==> src/rtl/ultra_pkg.sv <==
// Shared types and defaults for the TUSS burst driver slice.
// Holds the burst FSM state encoding and the io2 drive mode encodings.
package ultra_pkg;

    typedef enum logic [2:0] {
        IDLE  = 3'd0,
        HIGH  = 3'd1,
        LOW   = 3'd2,
        DONE  = 3'd3,
        FAULT = 3'd4
    } burst_state_e;

    localparam int HALF_PERIOD_DEF = 625;  // 40 kHz at 50 MHz gclk
    localparam int PULSE_MAX_DEF   = 16;
    localparam int NUM_W_DEF       = 5;

    localparam int IO_MODE_COMP   = 0;  // io2 complementary to io1
    localparam int IO_MODE_SINGLE = 1;  // io2 held low

endpackage

==> src/rtl/burst_half_timer.sv <==
// Counts HALF_PERIOD enabled cycles and strobes half_done on the last one,
// wrapping to zero so consecutive halves run back to back.
module burst_half_timer
    import ultra_pkg::*;
#(
    parameter int HALF_PERIOD = HALF_PERIOD_DEF
) (
    input  logic gclk,
    input  logic rstn,
    input  logic clear,
    input  logic enable,
    output logic half_done
);

    localparam int TW = (HALF_PERIOD > 1) ? $clog2(HALF_PERIOD) : 1;
    localparam logic [TW-1:0] LAST = TW'(HALF_PERIOD - 1);

    logic [TW-1:0] tick_q;
    logic [TW-1:0] tick_d;

    assign half_done = enable & ~clear & (tick_q == LAST);

    always_comb begin
        tick_d = tick_q;
        if (clear) begin
            tick_d = '0;
        end else if (enable) begin
            tick_d = half_done ? '0 : tick_q + TW'(1);
        end
    end

    always_ff @(posedge gclk or negedge rstn) begin
        if (!rstn) begin
            tick_q <= '0;
        end else begin
            tick_q <= tick_d;
        end
    end

endmodule

==> src/rtl/tuss_burst_drv.sv <==
// Burst driver: turns a burst_en rising edge into N square pulses on io1/io2,
// then strobes burst_finish; illegal counts latch a sticky fault instead.
module tuss_burst_drv
    import ultra_pkg::*;
#(
    parameter int HALF_PERIOD = HALF_PERIOD_DEF,
    parameter int PULSE_MAX   = PULSE_MAX_DEF,
    parameter int NUM_W       = NUM_W_DEF,
    parameter int IO_MODE     = IO_MODE_COMP
) (
    input  logic             gclk,
    input  logic             rstn,
    input  logic             burst_rstn,
    input  logic             burst_en,
    input  logic [NUM_W-1:0] pulse_num_i,
    output logic             io1,
    output logic             io2,
    output logic             burst_finish,
    output logic             busy,
    output logic [NUM_W-1:0] pulse_cnt_o,
    output logic             pulse_num_flt
);

    localparam logic [NUM_W-1:0] PMAX = NUM_W'(PULSE_MAX);

    burst_state_e     state_q, state_d;
    logic             en_dly_q, en_dly_d;
    logic [NUM_W-1:0] num_q, num_d;
    logic [NUM_W-1:0] cnt_q, cnt_d;
    logic             flt_q, flt_d;
    logic             io1_q, io1_d;
    logic             io2_q, io2_d;
    logic             busy_q, busy_d;
    logic             finish_q, finish_d;

    logic start;
    logic abort;
    logic num_ok;
    logic tmr_clear;
    logic tmr_en;
    logic half_done;

    // Only a rising edge starts a burst, so the trailing high cycle after finish is inert.
    assign start  = burst_en & ~en_dly_q;
    assign abort  = ~burst_rstn;
    assign num_ok = (pulse_num_i != '0) && (pulse_num_i <= PMAX);
    assign tmr_en = (state_q == HIGH) || (state_q == LOW);

    burst_half_timer #(
        .HALF_PERIOD(HALF_PERIOD)
    ) u_timer (
        .gclk      (gclk),
        .rstn      (rstn),
        .clear     (tmr_clear),
        .enable    (tmr_en),
        .half_done (half_done)
    );

    always_comb begin
        state_d   = state_q;
        en_dly_d  = burst_en;
        num_d     = num_q;
        cnt_d     = cnt_q;
        flt_d     = flt_q;
        tmr_clear = 1'b0;

        if (abort) begin
            state_d   = IDLE;
            tmr_clear = 1'b1;
        end else begin
            case (state_q)
                IDLE: begin
                    if (start) begin
                        num_d = pulse_num_i;
                        if (num_ok) begin
                            state_d   = HIGH;
                            cnt_d     = '0;
                            tmr_clear = 1'b1;
                        end else begin
                            state_d = FAULT;
                            flt_d   = 1'b1;
                        end
                    end
                end
                HIGH: begin
                    if (half_done) begin
                        state_d = LOW;
                        cnt_d   = cnt_q + NUM_W'(1);
                    end
                end
                LOW: begin
                    if (half_done) begin
                        state_d = (cnt_q == num_q) ? DONE : HIGH;
                    end
                end
                DONE:    state_d = IDLE;
                FAULT:   state_d = IDLE;
                default: state_d = IDLE;
            endcase
        end

        // Outputs are registered alongside the state they belong to.
        io1_d    = (state_d == HIGH);
        io2_d    = (IO_MODE == IO_MODE_COMP) && (state_d == LOW);
        busy_d   = (state_d == HIGH) || (state_d == LOW);
        finish_d = (state_d == DONE) || (state_d == FAULT);
    end

    always_ff @(posedge gclk or negedge rstn) begin
        if (!rstn) begin
            state_q  <= IDLE;
            en_dly_q <= 1'b0;
            num_q    <= '0;
            cnt_q    <= '0;
            flt_q    <= 1'b0;
            io1_q    <= 1'b0;
            io2_q    <= 1'b0;
            busy_q   <= 1'b0;
            finish_q <= 1'b0;
        end else begin
            state_q  <= state_d;
            en_dly_q <= en_dly_d;
            num_q    <= num_d;
            cnt_q    <= cnt_d;
            flt_q    <= flt_d;
            io1_q    <= io1_d;
            io2_q    <= io2_d;
            busy_q   <= busy_d;
            finish_q <= finish_d;
        end
    end

    assign io1           = io1_q;
    assign io2           = io2_q;
    assign burst_finish  = finish_q;
    assign busy          = busy_q;
    assign pulse_cnt_o   = cnt_q;
    assign pulse_num_flt = flt_q;

endmodule
==> config.mk <==
export PLATFORM = asap7
export DESIGN_NAME = tuss_burst_drv
export DESIGN_NICKNAME = d
export VERILOG_FILES = /design/src/rtl/ultra_pkg.sv /design/src/rtl/burst_half_timer.sv /design/src/rtl/tuss_burst_drv.sv
export SDC_FILE = /design/constraint.sdc
export NUM_CORES = 1
export LEC_CHECK = 0
export ABC_AREA = 1
export BUFFER_PORTS_ARGS = -buffer_cell BUFx2_ASAP7_75t_R
export CAP_MARGIN = 20
export CORE_MARGIN = 1
export CORE_UTILIZATION = 60
export CORNER = BC
export CTS_CLUSTER_DIAMETER = 40
export DETAILED_ROUTE_END_ITERATION = 6
export GPL_TIMING_DRIVEN = 0
export PLACE_DENSITY = 0.9
export SLEW_MARGIN = 20
export SYNTH_ARGS = -nofsm -noshare
export SYNTH_HDL_FRONTEND = slang
export SYNTH_SLANG_ARGS = --single-unit
==> constraint.sdc <==
# times in ps, capacitances in fF
create_clock -name gclk -period 410 [get_ports gclk]
set_input_delay 102.5 -clock gclk [delete_from_list [all_inputs] [get_ports gclk]]
set_output_delay 102.5 -clock gclk [all_outputs]
set_load 1 [all_outputs]
### After elaboration in Yosys (flattened, before gate mapping)

Index checks and enable logic that the tools add are counted.

| storage, ports and cells | value |
|---|---|
| flip-flop bits (word level) | 29 |
| input port bits | 9 |
| output and inout bits | 10 |
| word-level logic and storage cells | 59 |

| cells by class | value |
|---|---|
| add/sub/neg operators | 2 |
| magnitude comparators | 1 |
| eq/ne operators | 11 |
| mux-type cells | 18 |
| bitwise logic cells | 6 |
| reduce and logical (&&, ||, !) cells | 11 |

Operator list:

| operator | number |
|---|---|
| $mux 10 | 3 |
| $mux 3 | 5 |
| $mux 5 | 3 |
| $add 10x1->10 const B | 1 |
| $eq 10x10->1 const B | 1 |
| $pmux 5 s2 | 1 |
| $eq 3x2->1 const B | 3 |
| $pmux 3 s3 | 1 |
| $eq 3x1->1 const B | 2 |
| $add 5x1->5 const B | 1 |
| $eq 5x5->1 | 1 |
| $le 5x5->1 const B | 1 |
| $reduce_and 5->1 | 1 |
| $reduce_bool 5->1 | 1 |
| $mux 1 | 4 |
| $ne 2x2->1 const B | 2 |
| $reduce_and 4->1 | 1 |
| $reduce_bool 2->1 | 2 |
| $and 1x1->1 | 3 |
| $eq 3x3->1 const B | 1 |
| $logic_not 3->1 | 1 |
| $logic_or 1x1->1 | 3 |
| $not 1->1 | 3 |
| $reduce_and 3->1 | 1 |
| 3 further kinds | 3 |

### Logic depth before layout (Yosys ltp)

| depth | value |
|---|---|
| depth in word-level cells | 14 |
| gate-level depth with buffers | 11 |
| depth with buffers taken out | 11 |

### Hierarchy

Synthesis repeated with hierarchy kept, for this count alone.

| second synthesis, totals | value |
|---|---|
| cell total of the unflattened synthesis | 196 |
| area total of the unflattened synthesis | 27.265 µm² |

Modules (own cells, without submodules):

| module | instances | cells each | area an instance (µm²) | seq. area each (µm²) |
|---|---|---|---|---|
| tuss_burst_drv | 1 | 116 | 16.315 | 7.203 |
| burst_half_timer | 1 | 80 | 10.950 | 3.791 |

### Worst setup path after synthesis

Ideal clock, no wire load.

| path | value |
|---|---|
| path type | input port to flip-flop |
| start point | input pulse_num_i[2] |
| end point | register u_timer.tick_q[4] |
| setup time | 14.8 ps |
| data arrival time | 257.1 ps |
| required time | 395.2 ps |
| slack | 138.2 ps |
| cell stages on the path | 8 |
| path buffers | 0 |
| cells stage by stage | NOR2x1 -> INVx1 -> OAI21x1 -> NAND2x1 -> AOI21x1 -> NAND2x1 -> NAND3x1 -> AND3x2 |

| on the way | value |
|---|---|
| longest elaborated chain between the ends | 12 |
| elaborated cells on any way between the ends | 14 |
| those cells by class | order compare: 1; mux: 7; bitwise: 3; reduce/logical: 3 |

RTL lines:

| item | RTL line | RTL |
|---|---|---|
| start: declaration | tuss_burst_drv.sv:15 | `input logic [NUM_W-1:0] pulse_num_i,` |
| $le 5x5->1 / $reduce_bool 5->1 (equally long branches) | tuss_burst_drv.sv:46 | `assign num_ok = (pulse_num_i != '0) && (pulse_num_i <= PMAX);` |
| $logic_and 1x1->1 * | tuss_burst_drv.sv:46 |  |
| $mux 1 * | tuss_burst_drv.sv:75 | `if (num_ok) begin` |
| $mux 1 * | tuss_burst_drv.sv:73 | `if (start) begin` |
| $mux 1 * | tuss_burst_drv.sv:71 | `case (state_q)` |
| $mux 1 * | tuss_burst_drv.sv:67 | `if (abort) begin` |
| $not 1->1 | burst_half_timer.sv:21 | `assign half_done = enable & ~clear & (tick_q == LAST);` |
| $and 1x1->1 (2 in series) | burst_half_timer.sv:21 |  |
| $mux 10 | burst_half_timer.sv:28 | `tick_d = half_done ? '0 : tick_q + TW'(1);` |
| $mux 10 | burst_half_timer.sv:27 | `end else if (enable) begin` |
| $mux 10 | burst_half_timer.sv:25 | `if (clear) begin` |
| end signal: assignment | burst_half_timer.sv:36 | `tick_q <= tick_d;` |
| end: declaration | burst_half_timer.sv:18 | `logic [TW-1:0] tick_q;` |

Mark *: on every way between the ends. The rest lies on a longest branch, timed or not. The select of a mux whose other input is x is not followed.
A chain may end at the register's enable or synchronous reset.

### Worst setup path after layout

Same ends and word-level chain as after synthesis.

==> run summary <==
cts hold-fix bufs -> 0
Initial Utilization -> 62.5%
Syn Std Cell Area -> 26.7 sq um
CTS H-Tree Depth -> 2
core box area -> 42.7 sq um
hpwl dp -> 296 um
Clock Pin Slew Worst Setup and Hold Paths -> 21 ps
fillcell total -> 216
CTS sink count -> 29
cell taking the most area after synthesis -> DFFASRHQNx1
Crit path required time -> 432 ps
crit-path max FO -> 10
Synth cell types -> 25
Clock Path Buffers -> 2
Power Density -> 7580 mW/mm^2
total CTS buffers -> 5
RSZ-0062 raised after global routing -> no
largest net degree at the start of global routing -> 30
Post-Route WL -> 366 um
M3 WL post-DR -> 182 um
ratio of cells with drive above 1 in the final layout -> 24.5%
worst-margin pin slew -> 98.3 ps
CTS tree -> built
Setup violations, final -> 0
WL per Instance -> 1.23 um
Synth area leaders -> DFFASRHQNx1, NAND2x1, NOR2x1
fmax -> 3.73 GHz
setup_tns -> 0 ps
Core Util, Final -> 73.9%
run status -> complete, no violations
synth warn -> 1
total of max-cap violations -> 0
Slew Limit Headroom -> 69.3%
M2 Wirelength -> 142 um
via count -> 1659
placer congestion estimate -> 0.512
minimum clock period after layout -> 268 ps
hold_ws -> 38.2 ps
root buf cell -> BUFx2
# nets final -> 257
Setup CP Type -> in -> reg
PostCTS Resize Cnt -> 0
die width -> 8.67 um
Total GRT Usage -> 6.65%
number of DRC markers in iteration 0 -> 48
M4 WL -> 34 um
share of the synthesized area in the top cell type -> 41.2%
CP arrival -> 290 ps
DRC violation count after routing -> 0
Lkg Pwr -> 15.4 nW
PortBufs -> 18
total inserted antenna cells -> 0
Worst Skew -> 3.29 ps
Seq cells post-synth -> 29
IO Pins -> 19
Setup crit end kind -> flip-flop
startpoint types -> input pin
number of global-route vias before repair -> 1548
Initial DRT Pass Iterations -> 4
Worst Hold Class -> reg -> reg
total gr overflow -> 0
Synth-to-Final Area Change -> 18.3%
Fin. Hold Viols -> 0
row count -> 24
Cells after Synth -> 195
Seq/Total Area, Yosys -> 41.2%
Peak supply drop -> 1.83 mV
global-route wire length before repair -> 648 um
clock latency on the worst-skew pair -> 37 ps
Via density -> 5.59
Slew Limit Fails -> 0
Die H -> 8.67 um
Avg Inst Size Synth -> 0.137 sq um
Period Utilization, post-route -> 65.3%
post-CTS setup buffers -> 0
total die area -> 75.1 sq um
ANT nets after route -> 0
placed cells by master, fill, tap and decap left out, drive strengths merged:
master	n
INV	34
NAND2	32
DFFASRHQN	29
TIEHI	29
BUF	29
NOR2	26
AND3	13
AO21	12
OAI21	9
AOI21	8
AND2	7
NAND3	6
XOR2	6
XNOR2	4
NOR3	1
AND4	1
AO31	1
OR4	1
OA21	1
synth_stat cells (all sizes together):
| master | count |
|---|---|
| NOR2 | 26 |
| OAI21 | 9 |
| NOR3 | 1 |
| XNOR2 | 4 |
| AND2 | 7 |
| NAND3 | 6 |
| AO31 | 1 |
| OA21 | 1 |
| AO21 | 12 |
| AND4 | 1 |
| NAND2 | 32 |
| AND3 | 13 |
| XOR2 | 6 |
| AOI21 | 8 |
| TIEHI | 1 |
| INV | 34 |
| DFFASRHQN | 29 |
| BUF | 3 |
| OR4 | 1 |
metal layers:
layer	part of all wire [%]	up-vias	GRT usage [%]
M1	-	677	-
M2	39	904	14.9
M3	50	64	12.6
M4	9.3	12	3.13
M5	1.9	2	1.87
M6	0	0	0
M7	0	-	0
path summary, 6_finish.rpt:
path	slack (ps)	from	cells after the start	endpoint
max in group asynchronous	310	rstn	1	pulse_cnt_o[2]$_DFFE_PN0P_
hold / removal	38	pulse_num_flt$_DFFE_PN0P_	1	pulse_num_flt$_DFFE_PN0P_
hold reg to reg	38	pulse_num_flt$_DFFE_PN0P_	1	pulse_num_flt$_DFFE_PN0P_
setup / recovery	142	pulse_num_i[2]	9	u_timer.tick_q[4]$_DFFE_PN0P_
setup reg to reg	159	state_q[1]$_DFF_PN0_	8	u_timer.tick_q[4]$_DFFE_PN0P_
min in group asynchronous	76	rstn	1	pulse_cnt_o[3]$_DFFE_PN0P_
critical path, cell delays in order:
cell,delay [ps]
BUFx2,12
NOR2x1,12
INVx1,8
OAI21x1,13
NAND2x1,15
AOI21x1,38
NAND2x1,38
NAND3x1,23
AND3x2,23
registers in the layout, summed over array words and instances, names as in the netlist:
name and cells:
u_timer.tick_q 10, num_q 5, pulse_cnt_o 5, state_q 3, burst_finish 1, busy 1, en_dly_q 1, io1 1
io2 1, pulse_num_flt 1
layout make-up:
cell class,instances,area (sq um),share of cell area (%)
plain buffers,3,0.292,0.924
clock buffers,8,0.948,3.00
inverters,34,1.53,4.85
multi-input cells,128,13.8,43.8
flip-flops and latches,29,11.0,34.8
well taps,48,1.40,4.44
tie cells,29,1.27,4.02
repair buffers,18,1.31,4.16
where the power goes:
part	switching, mW	total [mW]	internal (mW)
clock	0.0359	0.0904	0.0545
combinational	0.0326	0.0628	0.0302
sequential	0.00669	0.0860	0.0794
through the flow:
stage               cells  instance area, sq um  setup WS, ps  power [mW]
floorplan             223                  27.9           138       0.139
global route          297                  31.6           137       0.247
CTS                   297                  31.6           143       0.241
detailed placement    289                  30.6           106       0.151
global placement      289                  30.6           109       0.150
finish                297                  31.6           142       0.239
logic make-up (layout without fill, tap and decap cells):
family / count (synthesis) / after routing / share of synthesized area, %
xor gates and xnor gates: 10 / 10 / 6.07
other: 1 / 29 / 0.164
AOI/OAI and AO/OA: 31 / 31 / 12.6
and+or+nand+nor: 87 / 87 / 33.1
DFF: 29 / 29 / 41.2
buffers and inverters: 37 / 63 / 6.83
Note: power is estimated with default switching activity, not from simulation.
